==> src/rtl/mips_pkg.sv <==
`default_nettype none
// ============================================================================
// Module      : mips_pkg
// Description : Shared encodings for the MIPS pipeline writeback and
//               data-memory paths (writeback source and load/store type).
// Revision    : 1.0 - initial release
// ============================================================================
package mips_pkg;

    // Writeback source select (MemToReg); 2'b11 is reserved and behaves as ALU
    typedef logic [1:0] wb_src_t;
    localparam wb_src_t WB_SRC_ALU  = 2'b00;
    localparam wb_src_t WB_SRC_MEM  = 2'b01;
    localparam wb_src_t WB_SRC_LINK = 2'b10;

    // Load/store access type; unlisted codes behave as a full word
    typedef logic [2:0] ld_type_t;
    localparam ld_type_t LD_W  = 3'b000;
    localparam ld_type_t LD_B  = 3'b001;
    localparam ld_type_t LD_BU = 3'b010;
    localparam ld_type_t LD_H  = 3'b011;
    localparam ld_type_t LD_HU = 3'b100;

endpackage : mips_pkg
`default_nettype wire

==> src/rtl/writeback_stage_if.sv <==
`default_nettype none
// ============================================================================
// Module      : writeback_stage_if
// Description : MEM->WB pipeline bundle plus the register-file write port.
//               master = MEM-stage / pipeline control side,
//               slave  = writeback stage.
// Revision    : 1.0 - initial release
// ============================================================================
interface writeback_stage_if #(
    parameter int DATA_W = 32,
    parameter int ADDR_W = 5
);
    // pipeline control
    logic              Stall;
    logic              Flush;
    // MEM-stage results
    logic              MemValid;
    logic              MemRegWrite;
    logic [ADDR_W-1:0] MemWriteAddress;
    logic [1:0]        MemToReg;
    logic [2:0]        MemLoadType;
    logic [1:0]        MemByteOffset;
    logic [DATA_W-1:0] MemAluResult;
    logic [DATA_W-1:0] MemReadData;
    logic [DATA_W-1:0] MemLinkPC;
    // register-file write port and status
    logic              RegWrite;
    logic [ADDR_W-1:0] WriteAddress;
    logic [DATA_W-1:0] WriteData;
    logic              WbValid;
    logic [31:0]       InstrRetired;

    modport master (
        output Stall, Flush, MemValid, MemRegWrite, MemWriteAddress, MemToReg,
               MemLoadType, MemByteOffset, MemAluResult, MemReadData, MemLinkPC,
        input  RegWrite, WriteAddress, WriteData, WbValid, InstrRetired
    );

    modport slave (
        input  Stall, Flush, MemValid, MemRegWrite, MemWriteAddress, MemToReg,
               MemLoadType, MemByteOffset, MemAluResult, MemReadData, MemLinkPC,
        output RegWrite, WriteAddress, WriteData, WbValid, InstrRetired
    );
endinterface : writeback_stage_if
`default_nettype wire

==> src/rtl/load_extend.sv <==
`default_nettype none
// ============================================================================
// Module      : load_extend
// Description : Big-endian sub-word extraction and sign/zero extension of a
//               32-bit data-memory word. Purely combinational.
// Revision    : 1.0 - initial release
// ============================================================================
module load_extend
    import mips_pkg::*;
(
    input  logic [31:0] raw_word,
    input  logic [2:0]  load_type,
    input  logic [1:0]  byte_offset,
    output logic [31:0] ext_data
);

    logic [7:0]  byte_sel;
    logic [15:0] half_sel;

    // Lane select: offset 0 is the most significant byte (big-endian);
    // halfwords look only at offset[1], so misaligned halves just round down.
    always_comb begin
        byte_sel = raw_word[31:24];
        case (byte_offset)
            2'd0:    byte_sel = raw_word[31:24];
            2'd1:    byte_sel = raw_word[23:16];
            2'd2:    byte_sel = raw_word[15:8];
            default: byte_sel = raw_word[7:0];
        endcase
        half_sel = byte_offset[1] ? raw_word[15:0] : raw_word[31:16];
    end

    // Extension by access type; unknown codes fall back to a word load
    always_comb begin
        ext_data = raw_word;
        case (load_type)
            LD_B:    ext_data = {{24{byte_sel[7]}}, byte_sel};
            LD_BU:   ext_data = {24'h0, byte_sel};
            LD_H:    ext_data = {{16{half_sel[15]}}, half_sel};
            LD_HU:   ext_data = {16'h0, half_sel};
            default: ext_data = raw_word;
        endcase
    end

endmodule : load_extend
`default_nettype wire

==> src/rtl/writeback_stage.sv <==
`default_nettype none
// ============================================================================
// Module      : writeback_stage
// Description : MEM/WB pipeline register and writeback datapath. Drives the
//               register-file write port, suppresses R0 writes and counts
//               retired instructions.
// Revision    : 1.0 - initial release
// ============================================================================
module writeback_stage
    import mips_pkg::*;
#(
    parameter int DATA_W = 32,
    parameter int ADDR_W = 5
) (
    input  logic              clk,
    input  logic              rst,
    writeback_stage_if.slave  bus
);

    logic              wb_valid;
    logic              wb_reg_write;
    logic [ADDR_W-1:0] wb_addr;
    wb_src_t           wb_to_reg;
    ld_type_t          wb_load_type;
    logic [1:0]        wb_byte_offset;
    logic [DATA_W-1:0] wb_alu_result;
    logic [DATA_W-1:0] wb_read_data;
    logic [DATA_W-1:0] wb_link_pc;
    logic [31:0]       retired_count;

    logic [DATA_W-1:0] load_data;
    logic [DATA_W-1:0] write_data;

    // MEM/WB register: Flush beats Stall beats capture. The counter retires
    // the instruction leaving WB on any unstalled edge, so a stalled
    // instruction counts once and a flushed-out valid one still counts.
    always_ff @(posedge clk or negedge rst) begin
        if (!rst) begin
            wb_valid       <= 1'b0;
            wb_reg_write   <= 1'b0;
            wb_addr        <= '0;
            wb_to_reg      <= WB_SRC_ALU;
            wb_load_type   <= LD_W;
            wb_byte_offset <= 2'b00;
            wb_alu_result  <= '0;
            wb_read_data   <= '0;
            wb_link_pc     <= '0;
            retired_count  <= 32'h0;
        end else begin
            if (wb_valid && !bus.Stall) begin
                retired_count <= retired_count + 32'd1;
            end
            if (bus.Flush) begin
                wb_valid <= 1'b0;
            end else if (!bus.Stall) begin
                wb_valid       <= bus.MemValid;
                wb_reg_write   <= bus.MemRegWrite;
                wb_addr        <= bus.MemWriteAddress;
                wb_to_reg      <= bus.MemToReg;
                wb_load_type   <= bus.MemLoadType;
                wb_byte_offset <= bus.MemByteOffset;
                wb_alu_result  <= bus.MemAluResult;
                wb_read_data   <= bus.MemReadData;
                wb_link_pc     <= bus.MemLinkPC;
            end
        end
    end

    load_extend u_load_extend (
        .raw_word    (wb_read_data),
        .load_type   (wb_load_type),
        .byte_offset (wb_byte_offset),
        .ext_data    (load_data)
    );

    // Writeback source mux; a bubble always presents zero data
    always_comb begin
        write_data = '0;
        if (wb_valid) begin
            case (wb_to_reg)
                WB_SRC_MEM:  write_data = load_data;
                WB_SRC_LINK: write_data = wb_link_pc;
                default:     write_data = wb_alu_result;
            endcase
        end
    end

    assign bus.RegWrite     = wb_valid && wb_reg_write && (wb_addr != '0);
    assign bus.WriteAddress = wb_addr;
    assign bus.WriteData    = write_data;
    assign bus.WbValid      = wb_valid;
    assign bus.InstrRetired = retired_count;

endmodule : writeback_stage
`default_nettype wire

==> src/flat_wrapper.sv <==
// flat-port wrapper written by rule: the top's interface ports become plain ports
module writeback_stage_flat import mips_pkg::*;
#(
    parameter int DATA_W = 32,
    parameter int ADDR_W = 5
)
  (clk, rst, bus_Stall, bus_Flush, bus_MemValid, bus_MemRegWrite, bus_MemWriteAddress, bus_MemToReg, bus_MemLoadType, bus_MemByteOffset, bus_MemAluResult, bus_MemReadData, bus_MemLinkPC, bus_RegWrite, bus_WriteAddress, bus_WriteData, bus_WbValid, bus_InstrRetired);
  writeback_stage_if #(.DATA_W(DATA_W), .ADDR_W(ADDR_W)) bus_i ();
  input  logic clk;
  input  logic rst;
  input wire logic [$bits(bus_i.Stall)-1:0] bus_Stall;
  input wire logic [$bits(bus_i.Flush)-1:0] bus_Flush;
  input wire logic [$bits(bus_i.MemValid)-1:0] bus_MemValid;
  input wire logic [$bits(bus_i.MemRegWrite)-1:0] bus_MemRegWrite;
  input wire logic [$bits(bus_i.MemWriteAddress)-1:0] bus_MemWriteAddress;
  input wire logic [$bits(bus_i.MemToReg)-1:0] bus_MemToReg;
  input wire logic [$bits(bus_i.MemLoadType)-1:0] bus_MemLoadType;
  input wire logic [$bits(bus_i.MemByteOffset)-1:0] bus_MemByteOffset;
  input wire logic [$bits(bus_i.MemAluResult)-1:0] bus_MemAluResult;
  input wire logic [$bits(bus_i.MemReadData)-1:0] bus_MemReadData;
  input wire logic [$bits(bus_i.MemLinkPC)-1:0] bus_MemLinkPC;
  output wire logic [$bits(bus_i.RegWrite)-1:0] bus_RegWrite;
  output wire logic [$bits(bus_i.WriteAddress)-1:0] bus_WriteAddress;
  output wire logic [$bits(bus_i.WriteData)-1:0] bus_WriteData;
  output wire logic [$bits(bus_i.WbValid)-1:0] bus_WbValid;
  output wire logic [$bits(bus_i.InstrRetired)-1:0] bus_InstrRetired;
  assign bus_i.Stall = bus_Stall;
  assign bus_i.Flush = bus_Flush;
  assign bus_i.MemValid = bus_MemValid;
  assign bus_i.MemRegWrite = bus_MemRegWrite;
  assign bus_i.MemWriteAddress = bus_MemWriteAddress;
  assign bus_i.MemToReg = bus_MemToReg;
  assign bus_i.MemLoadType = bus_MemLoadType;
  assign bus_i.MemByteOffset = bus_MemByteOffset;
  assign bus_i.MemAluResult = bus_MemAluResult;
  assign bus_i.MemReadData = bus_MemReadData;
  assign bus_i.MemLinkPC = bus_MemLinkPC;
  assign bus_RegWrite = bus_i.RegWrite;
  assign bus_WriteAddress = bus_i.WriteAddress;
  assign bus_WriteData = bus_i.WriteData;
  assign bus_WbValid = bus_i.WbValid;
  assign bus_InstrRetired = bus_i.InstrRetired;
  writeback_stage #(.DATA_W(DATA_W), .ADDR_W(ADDR_W)) u_core (.clk(clk), .rst(rst), .bus(bus_i));
endmodule
==> config.mk <==
export PLATFORM = asap7
export DESIGN_NAME = writeback_stage_flat
export DESIGN_NICKNAME = d
export VERILOG_FILES = /design/src/rtl/mips_pkg.sv /design/src/rtl/writeback_stage_if.sv /design/src/rtl/load_extend.sv /design/src/rtl/writeback_stage.sv /design/src/flat_wrapper.sv
export SDC_FILE = /design/constraint.sdc
export NUM_CORES = 1
export LEC_CHECK = 0
export BUFFER_PORTS_ARGS = -buffer_cell BUFx2_ASAP7_75t_R
export CAP_MARGIN = 20
export CORE_MARGIN = 1.5
export CORE_UTILIZATION = 45
export CORNER = BC
export DETAILED_ROUTE_END_ITERATION = 7
export PLACE_DENSITY = 0.77
export SYNTH_ARGS = -nofsm -noshare
export SYNTH_HDL_FRONTEND = slang
export SYNTH_SLANG_ARGS = --single-unit
==> constraint.sdc <==
# times in ps, capacitances in fF
create_clock -name clk -period 290 [get_ports clk]
set_input_delay 43.5 -clock clk [delete_from_list [all_inputs] [get_ports clk]]
set_output_delay 43.5 -clock clk [all_outputs]
set_load 2 [all_outputs]
Word-level counts from Yosys, hierarchy flattened
Cells that the tools add are included.

cells by class
  equality and inequality tests = 9
  add/sub/neg operators = 1
  bitwise gates (word level) = 2
  multiplexer cells = 7
  reduce and logical (&&, ||, !) cells = 7

operators with widths
  cell                                                                   number
  32-bit case mux with 4 select lines                                    1
  32-bit case mux with 2 select lines                                    1
  32-bit by 1-bit adder with 32-bit output, second input constant        1
  32-bit two-way mux                                                     1
  8-bit case mux with 3 select lines                                     1
  16-bit two-way mux                                                     1
  3-bit by 2-bit equality test with 1-bit output, second input constant  2
  5-bit nonzero test                                                     1
  2-bit by 1-bit equality test with 1-bit output, second input constant  2
  2-bit equality test, second input constant                             2
  3-bit by 1-bit equality test with 1-bit output, second input constant  1
  3-bit equality test, second input constant                             1
  1-bit logical AND                                                      3
  2-bit logical NOT                                                      1
  1-bit two-way mux                                                      2
  2-bit by 1-bit != test with 1-bit output, second input constant        1
  1-bit NOT                                                              2
  2-bit AND reduction                                                    1
  1-bit logical NOT                                                      1

storage, ports and cells
  input bits = 114
  logic and storage cells = 36
  output and inout bits = 71
  register bits after elaboration = 142

Longest topological paths before layout
Gate-level depths: netlist of run 1.

  depth in word-level cells = 5
  mapped depth = 7
  mapped depth without buffers = 5

Modules after synthesis
From an unflattened synthesis of run 1, not the netlist that was laid out.

unflattened totals
  cell total of the unflattened synthesis = 875
  area total of the unflattened synthesis = 117.384 um2

modules (own cells, without submodules)
  module           cells each  area each (um2)  times used  sequential area each (um2)
  writeback_stage  762         105.778          1           53.829
  load_extend      113         11.606           1           0.000

Least setup slack after synthesis of run 1
Ideal clock, no wire load.

  path kind = reg-to-output
  from = reg u_core.wb_to_reg[0]
  to = out bus_WriteData[22]
  stages on the path, launching flop included = 7
  arrival time = 205.5 ps
  path slack = 41.0 ps
  buffers on the path = 2
  required time = 246.5 ps
  path through = DFFASRHQNx1 -> BUFx2 -> NAND2x1 -> BUFx2 -> OAI22x1 -> AO221x1 -> OA211x2

on the way
  longest elaborated chain between the ends = 3
  elaborated cells on any way between the ends = 4
  those cells by class = eq/ne: 2; mux: 2

ends and longest elaborated chain
  item                                                                                   RTL line               text
  start, declared                                                                        writeback_stage.sv:23  wb_src_t wb_to_reg;
  start signal, assigned                                                                 writeback_stage.sv:59  wb_to_reg <= bus.MemToReg;
  2-bit equality test or 2-bit by 1-bit equality test with 1-bit output (tied branches)  writeback_stage.sv:80  case (wb_to_reg)
  32-bit case mux with 2 select lines (*)                                                writeback_stage.sv:80
  32-bit two-way mux (*)                                                                 writeback_stage.sv:79  if (wb_valid) begin
  end, declared                                                                          flat_wrapper.sv:24     output wire logic [$bits(bus_i.WriteData)-1:0] bus_WriteData;

Every way passes the cells marked *; elsewhere a longest branch is shown, timed or not.

Worst setup path after layout of run 1
  from = reg u_core.wb_byte_offset[0]
  to = out bus_WriteData[8]

on the way
  longest elaborated chain between the ends = 5
  elaborated cells on any way between the ends = 7
  those cells by class = eq/ne: 2; mux: 4; reduce/logical: 1

ends and longest elaborated chain
  item                                         RTL line               text
  start, declared                              writeback_stage.sv:25  logic [1:0] wb_byte_offset;
  start signal, assigned                       writeback_stage.sv:61  wb_byte_offset <= bus.MemByteOffset;
  2-bit equality test (tied with other cells)  load_extend.sv:24      case (byte_offset)
  8-bit case mux with 3 select lines (*)       load_extend.sv:24
  32-bit case mux with 4 select lines (*)      load_extend.sv:36      case (load_type)
  32-bit case mux with 2 select lines (*)      writeback_stage.sv:80
  32-bit two-way mux (*)                       writeback_stage.sv:79

Marked as above.

==> results of run 1 <==
worst paths after layout:
path | start | endpoint | slack (ps)
max in group asynchronous | rst | u_core.wb_alu_result[0] | 232
setup reg to reg | u_core.bus.InstrRetired[0] | u_core.bus.InstrRetired[29] | 49
min in group asynchronous | rst | u_core.wb_link_pc[28] | 3
setup / recovery | u_core.wb_byte_offset[0] | bus_WriteData[8] | -22
hold reg to reg | u_core.bus.InstrRetired[31] | u_core.bus.InstrRetired[31] | 42
hold / removal | bus_MemValid | u_core.bus.WbValid | 2
worst max-delay path, delay by kind of cell (launching register included):
family,cells,cell delay (ps)
compound gates,3,92
flops,1,58
simple gates,2,39
buf+inv,1,14
power breakdown:
part | total, uW | internal (uW) | switching, uW
combinational | 789 | 408 | 381
clock | 727 | 389 | 338
sequential | 831 | 720 | 111
total | 2350 | 1520 | 831
placed cells by master, fill, tap and decap left out, drive strengths merged:
master and n:
BUF 361, DFFASRHQN 142, TIEHI 142, AO21 137, NOR2 118, INV 88, AND2 40, NAND2 37
OA211 37, OA21 25, AO221 25, OR3 24, XNOR2 22, OAI22 18, OAI21 16, OR4 12
AOI21 9, AO33 6, OR2 5, CKINVDC 4, AND3 3, OA31 2, XOR2 2, OR5 2
AO32 2, AOI22 1, AOI211 1, AND5 1, NOR3 1
area by class of cell:
class                      instances  area (sq um)
clock buffer                      20          3.75
clock inverter                    12          2.06
fill                            1338           101
inverter                          80          3.54
multi-input combinational        546          55.9
sequential                       142          53.8
tap                              118          3.44
tie                              142          6.21
timing repair buffer             341          26.8
cell usage after synthesis, types with 9 or more instances:
master       number
AOI21x1           9
OAI22x1          18
OA21x2           25
DFFASRHQNx1     142
NOR2x1          118
OA211x2          37
OR4x1            11
AO221x1          25
OAI21x1          16
OR3x1            22
INVx1            79
AND2x2           40
AO21x1          137
XNOR2x2          16
NAND2x1          37
BUFx2            55
what timing repair did:
action	4_1_cts	5_1_grt
gates resized for setup	27	13
setup endpoints to repair	32	32
hold buffers	112	1
cloned	2	0
setup buffers	15	7
pin swaps	9	4
hold endpoints to repair	130	1
per-stage QoR:
stage                     util, %  worst slack, ps  power [uW]  cell area [sq um]
after detailed placement     53.9             26.9        1540                138
after global routing         60.6            -29.2        2420                155
after global placement       53.9             29.8        1540                138
after CTS                    60.2            -20.8        2330                154
final                        60.6            -21.5        2350                155
after floorplan                 -             41.0        1380                123
logic make-up after synthesis:
kind of cell	Yosys count	synth area share (%)
AOI/OAI and AO/OA	279	25.6
and+or+nand+nor	241	18.4
DFF	142	46.1
buffers and inverters	136	6.56
xor gates and xnor gates	24	3.37
other	1	0.0374
per-layer routing:
layer  GRT usage [%]  up-vias  share of wire, %
M1                 -     3560                 -
M2              23.3     5192                36
M3              18.3      762                46
M4              3.75      117                13
M5              2.96        0               4.7
M6                 0        0                 0
M7                 0        -                 0
==> qor.yml, run 1 <==
synth:
  ys_warn_count: 1
  synth.top_cells.by_area: "DFFASRHQNx1, AO21x1, NOR2x1"
  ys_ff_latch: 142
  post_synth.cell_area_avg_sq_um: 0.142
  yosysUniqueCellTypes: 33
  synth_top_cell_by_area: "DFFASRHQNx1"
  ys_async_sr_fraction_pct: 100
  synth_top_area_share_pct: 46.1
  yosysSeqAreaShare_pct: 46.1
  synth_ff_type: "DFFASRHQNx1"
  synth_area_sq_um: 117
  netlist_instances: 823
critical_path:
  cp-end-kind: "output pin"
  slowest_stage: "DFFASRHQNx1"
  critPathKind: "flip-flop to output pin"
  cp.arrival_ps: 268
  critPathMaxFanout: 7
  worstPathRequired_ps: 247
  ff2ff_path_depth: 5
  start_kind: "flip-flop"
  cpPeakStageDelay_ps: 58
  crit_chain: "NAND2x1, OA211x2, OA21x2, OR4x1, AO33x2, BUFx6f"
clock_tree:
  clk_latency_ps: 65
  clk_pin_slew_ps: 14
  htreeDepth: 4
  tritoncts: "built"
  numCtsBuffers: 17
  clk_path_buf_depth: 2
  clock_sinks: 142
  cts-root-buf: "BUFx4"
timing:
  final_max_slew_viol_count: 0
  period_minus_slack_ps: 312
  setup_violations: 31
  min_period_over_period_pct: 107
  final.setup.tns_ps: -502
  skew_ps: 4.96
  worst_pin_slew_ps: 151
  fin_ws_ps: -21.5
  relSlewSlack_pct: 52.7
  clock.fmax_ghz: 3.21
  whs_ps: 1.90
  hold_viol_final: 0
  grt_setup_unrepaired: "yes"
place:
  dp.cells: 1232
  port_buffers: 184
  routabilityCongestion: 0.574
  place_hpwl_microns: 2170
global_route:
  first_global_vias: 8909
  grt_max_degree: 67
  grt.total_usage_pct: 9.80
  grt_pass1_wl_microns: 4650
  grt.overflow.total: 0
layout:
  drive_above_1_share_pct: 40.2
  fin_nets: 1384
  area_growth_pct: 33.1
  antenna_cells: 0
  final-instance-count-excl-fill: 1401
routing:
  first_pass_iters: 4
  wl_m2_microns: 1080
  drt_iter0_markers: 299
  ant_nets: 0
  viasPerCell: 6.87
  route.vias.total: 9631
  dr_wl_m3_microns: 1380
  routed_wl_microns: 3010
  wl_per_cell_microns: 2.15
  route.detailed.drc: 0
  m4_length_microns: 401
floorplan:
  boundaryPins: 185
  die_x_microns: 19.1
  start_util_pct: 45.6
  die_y_microns: 19.1
  core_sq_um: 256
  dieArea_sq_um: 365
  rows: 59
min_path:
  hold_path_depth: 4
  hold_path_class: "input pin to flip-flop"
power:
  max-vdd-ir-drop_uv: 6580
  p_leak_uw: 0.0773
  powerDensity_nw_per_um2: 15100
outcome:
  violations: "setup timing"
  status: "finished with violations"
flow_run:
  cap_violations: 0
Power figures use the tool's default switching activity.
==> inputs of run 2 (changes only) <==
--- a/config.mk
+++ b/config.mk
@@ -5,13 +5,14 @@
 export SDC_FILE = /design/constraint.sdc
 export NUM_CORES = 1
 export LEC_CHECK = 0
+export ABC_CLOCK_PERIOD_IN_PS = 290
 export BUFFER_PORTS_ARGS = -buffer_cell BUFx2_ASAP7_75t_R
 export CAP_MARGIN = 20
 export CORE_MARGIN = 1.5
-export CORE_UTILIZATION = 45
+export CORE_UTILIZATION = 55
 export CORNER = BC
 export DETAILED_ROUTE_END_ITERATION = 7
-export PLACE_DENSITY = 0.77
+export PLACE_DENSITY = 0.89
 export SYNTH_ARGS = -nofsm -noshare
 export SYNTH_HDL_FRONTEND = slang
 export SYNTH_SLANG_ARGS = --single-unit
==> run 2 against run 1 <==
Net effect:
- the run still ends with setup timing unresolved
- first-iteration DRC count fell by 11%
- sequential cell count did not move
- total power rose by 1.3%
- die area fell by 15%
- clock power rose by 4.0%
- maximum frequency fell by 1.1%
- worst hold slack got worse by 0.77 ps
- non-clock buffer count rose by 3
- clock skew rose by 2.4 ps
- utilization rose by 14 points
- combinational power barely moved
- wire length fell by 0.27%
==> qor.yml, run 2 (same netlist as run 1, synthesis figures left out) <==
outcome:
  status: "finished with violations"
  violations: "setup timing"
global_route:
  first_global_vias: 8858
  grt_pass1_wl_microns: 4560
  grt.total_usage_pct: 11.6
  grt_max_degree: 46
  grt.overflow.total: 0
critical_path:
  worstReg2RegStart: "u_core.bus.InstrRetired[0]"
  cp.arrival_ps: 271
  cp-startpoint: "u_core.wb_byte_offset[1]"
  critPathKind: "flip-flop to output pin"
  worst-path-stages: 7
  critical_path.top_delay_family: "compound AO/OA/AOI/OAI gates"
  cpPeakStageDelay_ps: 56
  path_buf_inv: 2
  ff2ff_path_depth: 5
  start_kind: "flip-flop"
  critPathMaxFanout: 7
  worstPathRequired_ps: 247
  crit_chain: "BUFx6f, NOR2x1, AO32x2, OA21x2, OR4x1, AO33x2, BUFx3"
  slowest_stage: "DFFASRHQNx1"
  cp-end-kind: "output pin"
place:
  dp.cells: 1225
  place_hpwl_microns: 2120
  post_dp_cell_area_sq_um: 138
  port_buffers: 184
  routabilityCongestion: 0.595
layout:
  antenna_cells: 0
  final-instance-count-excl-fill: 1391
  mostFrequentLayoutCell: "BUFx2"
  area_growth_pct: 33.4
  fin_nets: 1386
  final_cell_mix: "BUFx2, DFFASRHQNx1, TIEHIx1"
  fin_area_sq_um: 156
  fill_cells: 911
  drive_above_1_share_pct: 40.2
clock_tree:
  clk_pin_slew_ps: 13
  clk_latency_ps: 66
  htreeDepth: 4
  tritoncts: "built"
  cts-root-buf: "BUFx4"
  clk_path_buf_depth: 2
  numCtsBuffers: 17
  clock_sinks: 142
min_path:
  hold_path_class: "input pin to asynchronous set/reset pin"
routing:
  ant_nets: 0
  routed_wl_microns: 3000
  wl_m2_microns: 961
  dr_wl_m3_microns: 1440
  m4_length_microns: 460
  first_pass_iters: 7
  route.vias.total: 9698
  drt_iter0_markers: 265
  viasPerCell: 6.97
  route.detailed.drc: 0
  wl_per_cell_microns: 2.16
timing:
  grt_setup_unrepaired: "yes"
  min_period_over_period_pct: 109
  fin_ws_ps: -24.9
  skew_ps: 7.35
  relSlewSlack_pct: 57.3
  period_minus_slack_ps: 315
  clock.fmax_ghz: 3.18
  worst_pin_slew_ps: 137
  setup_violations: 32
  final.setup.tns_ps: -611
  whs_ps: 1.13
  final_max_slew_viol_count: 0
  hold_viol_final: 0
floorplan:
  die_x_microns: 17.6
  core_sq_um: 208
  dieArea_sq_um: 309
  start_util_pct: 56.2
  die_y_microns: 17.6
  rows: 53
  boundaryPins: 185
flow_run:
  cap_violations: 0
power:
  p_leak_uw: 0.0780
  powerDensity_nw_per_um2: 15300
  finalPower_uw: 2380
  max-vdd-ir-drop_uv: 7380
[run 2: cell count changes in the layout (fill, tap and decap cells not counted), sizes merged]
cell     delta
CKINVDC     +1
BUF         +2
AND3        -1
[run 2: metal layers]
layer / up-vias / global-route usage (%) / share of wire (%)
M7: - / 0 / 0
M6: 0 / 0 / 0
M5: 0 / 3.19 / 4.6
M4: 121 / 5.06 / 15
M3: 858 / 22.8 / 48
M2: 5157 / 25.9 / 32
M1: 3562 / - / -
[run 2: power breakdown]
group | switching [uW] | leakage (uW) | internal (uW)
sequential | 112 | 0.0165 | 719
clock | 353 | 0.00474 | 403
combinational | 383 | 0.0568 | 407
total | 849 | 0.0780 | 1530
[run 2: layout make-up]
class	count	area [sq um]	share of cell area, %
Multi-Input combinational cell	545	55.5	35.6
Sequential cell	142	53.8	34.5
Timing Repair Buffer	344	27.4	17.6
Tie cell	142	6.21	3.99
Clock buffer	19	3.78	2.42
Inverter	80	3.51	2.25
Tap cell	106	3.09	1.98
Clock inverter	13	2.48	1.59
[run 2: worst register-to-register path: stages (launching register included)]
cell,delay [ps]
DFFASRHQNx1,53
OR5x1,45
OR4x2,45
OR3x2,38
OR4x1,34
XNOR2x1,10
[run 2: timing repair]
| item | in CTS | in global routing |
|---|---|---|
| endpoints found under the setup margin | 32 | 32 |
| hold buffers | 112 | 1 |
| gates resized for setup | 36 | 7 |
| setup buffers | 13 | 7 |
| endpoints found under the hold margin | 130 | 1 |
| pin swaps | 5 | 7 |
| gates cloned | 1 | 0 |
[run 2: final timing paths]
path                                                     to  slack (ps)
max in group asynchronous             u_core.wb_link_pc[27]         192
worst max-delay path                       bus_WriteData[9]         -25
worst min register to register  u_core.bus.InstrRetired[27]          43
worst min-delay path                u_core.wb_read_data[16]           1
worst max register to register  u_core.bus.InstrRetired[30]          46
min in group clk                       u_core.wb_link_pc[3]           1
[run 2: through the flow]
step           setup WS (ps)  utilization (%)
5_1_grt                -31.8             75.0
3_5_place_dp            18.5             66.6
3_3_place_gp            20.5             66.6
4_1_cts                -25.3             74.5
2_1_floorplan           41.0                -
6_report               -24.9             75.0
==> inputs of run 3 (changes only) <==
--- a/config.mk
+++ b/config.mk
@@ -12,6 +12,7 @@
 export CORE_UTILIZATION = 55
 export CORNER = BC
 export DETAILED_ROUTE_END_ITERATION = 7
+export HOLD_SLACK_MARGIN = 5.0
 export PLACE_DENSITY = 0.89
 export SYNTH_ARGS = -nofsm -noshare
 export SYNTH_HDL_FRONTEND = slang
==> run 3 against run 2 <==
Net effect:
- the flow still finishes with violations (setup timing)
- worst hold slack gained 6.0 ps
- clock skew shrank 1.6 ps
- non-clock buffer count grew 104
- combinational power grew 5.4%
- register-to-register slack gained 3 ps
- cell count grew 7.5%
- largest cell class unchanged
- sequential share of layout area shrank 1.6 points
- critical path type unchanged
==> qor.yml, run 3 (same netlist as run 1, synthesis figures left out) <==
timing:
  grt_setup_unrepaired: "yes"
  min_period_over_period_pct: 109
  period_minus_slack_ps: 316
  whs_ps: 7.15
  setup_violations: 32
  skew_ps: 5.73
  relSlewSlack_pct: 57.7
  clock.fmax_ghz: 3.16
  fin_ws_ps: -26.2
  hold_viol_final: 0
  final_max_slew_viol_count: 0
  worst_pin_slew_ps: 135
clock_tree:
  clock_sinks: 142
  clk_pin_slew_ps: 13
  htreeDepth: 4
  cts-root-buf: "BUFx4"
  clk_latency_ps: 65
  clk_path_buf_depth: 2
  tritoncts: "built"
  numCtsBuffers: 17
global_route:
  grt_pass1_wl_microns: 4910
  grt.total_usage_pct: 12.5
  first_global_vias: 9444
  grt_max_degree: 46
  grt.overflow.total: 0
critical_path:
  critPathCapture: "bus_WriteData[9]"
  cp-end-kind: "output pin"
  worstReg2RegEnd: "u_core.bus.InstrRetired[29]"
  timing.critical_path.mode_cell: "BUFx3"
  reg2reg_slack_ps: 48
  crit_chain: "BUFx3, NOR2x1, AO32x2, OA21x2, OR4x1, AO33x2, BUFx3"
  start_kind: "flip-flop"
  cpPeakStageDelay_ps: 57
  critPathMaxFanout: 6
  worstPathRequired_ps: 247
  cp.arrival_ps: 273
  slowest_stage: "DFFASRHQNx1"
  cp-startpoint: "u_core.wb_byte_offset[1]"
  ff2ff_path_depth: 5
  worstReg2RegStart: "u_core.bus.InstrRetired[0]"
  critPathKind: "flip-flop to output pin"
place:
  place_hpwl_microns: 2120
  post_dp_cell_area_sq_um: 138
  pre_cts_ws_ps: 18.5
  port_buffers: 184
  routabilityCongestion: 0.595
outcome:
  violations: "setup timing"
  status: "finished with violations"
routing:
  route.vias.total: 10500
  drt_iter0_markers: 303
  first_pass_iters: 5
  viasPerCell: 7.00
  ant_nets: 0
  m4_length_microns: 524
  routed_wl_microns: 3360
  wl_m2_microns: 967
  dr_wl_m3_microns: 1710
  wl_per_cell_microns: 2.24
  route.detailed.drc: 0
floorplan:
  rows: 53
  dieArea_sq_um: 309
  die_y_microns: 17.6
  core_sq_um: 208
  start_util_pct: 56.2
  boundaryPins: 185
  die_x_microns: 17.6
layout:
  multi_input_area_sq_um: 55.8
  fin_area_sq_um: 164
  drive_above_1_share_pct: 44.7
  mostFrequentLayoutCell: "BUFx2"
  post-route-util_pct: 78.7
  antenna_cells: 0
  area_growth_pct: 40.1
  fill_cells: 840
  final-seq-area_sq_um: 53.8
  final_cell_mix: "BUFx2, DFFASRHQNx1, TIEHIx1"
  fin_nets: 1491
power:
  p_leak_uw: 0.0828
  finalPower_uw: 2430
  max-vdd-ir-drop_uv: 7880
  powerDensity_nw_per_um2: 14800
min_path:
  hold_path_class: "input pin to flip-flop"
flow_run:
  cap_violations: 0
==> run 3: cell types whose count changed in the layout (fill, tap and decap cells not counted) <==
cell,before,now
AND2x4,0,1
XNOR2x1,6,7
AND2x2,40,39
BUFx2,271,376
BUFx3,51,50
==> run 3: final cells by class <==
cell class	count	area share [%]
clock buffers	19	2.31
multi-input cells	546	34.1
clock inverters	13	1.51
flip-flops and latches	142	32.9
repair buffers	448	21.4
tie cells	142	3.80
inverters	80	2.15
well taps	106	1.89
==> run 3: stage by stage <==
step                instances  TNS (ps)
finish                   1496      -633
global route             1496      -819
CTS                      1457      -552
detailed placement       1225         0
global placement         1225         0
floorplan                 964         0
==> run 3: metal layers <==
layer	up-vias	part of all wire, %	track usage (%)
M6	0	0.089	0
M1	3773	-	-
M4	142	16	5.46
M5	4	4.4	3.47
M3	1056	51	25.9
M2	5502	29	26.6
M7	-	0	0
==> run 3: worst min path at each step <==
stage / startpoint / to / slack, ps / cells past startpoint
after detailed placement: u_core.bus.InstrRetired[27] / u_core.bus.InstrRetired[27] / 43 / 1
final: bus_MemReadData[2] / u_core.wb_read_data[2] / 7 / 3
after global placement: u_core.bus.InstrRetired[31] / u_core.bus.InstrRetired[31] / 42 / 2
after floorplan: rst / u_core.bus.InstrRetired[0] / 27 / 0
after global routing: bus_MemLinkPC[29] / u_core.wb_link_pc[29] / 5 / 3
after CTS: bus_MemLinkPC[20] / u_core.wb_link_pc[20] / 5 / 3
==> run 3: report_power, final <==
part / internal, uW / leakage, uW / switching [uW]
logic: 431 / 0.0616 / 402
registers: 719 / 0.0165 / 115
clock network: 402 / 0.00474 / 357
total: 1550 / 0.0828 / 874
==> run 3: critical path, delay by kind of cell (launching register included) <==
kind            cells  cell delay, ps
compound gates      3              82
simple gates        2              33
buf+inv             2              35
flops               1              57
==> run 3: timing repair <==
| action | in CTS | in global routing |
|---|---|---|
| cloned | 1 | 1 |
| setup endpoints to repair | 32 | 32 |
| endpoints found under the hold margin | 150 | 33 |
| setup buffers | 13 | 6 |
| resized for setup | 36 | 7 |
| hold buffers | 186 | 32 |
| pin swaps | 5 | 6 |
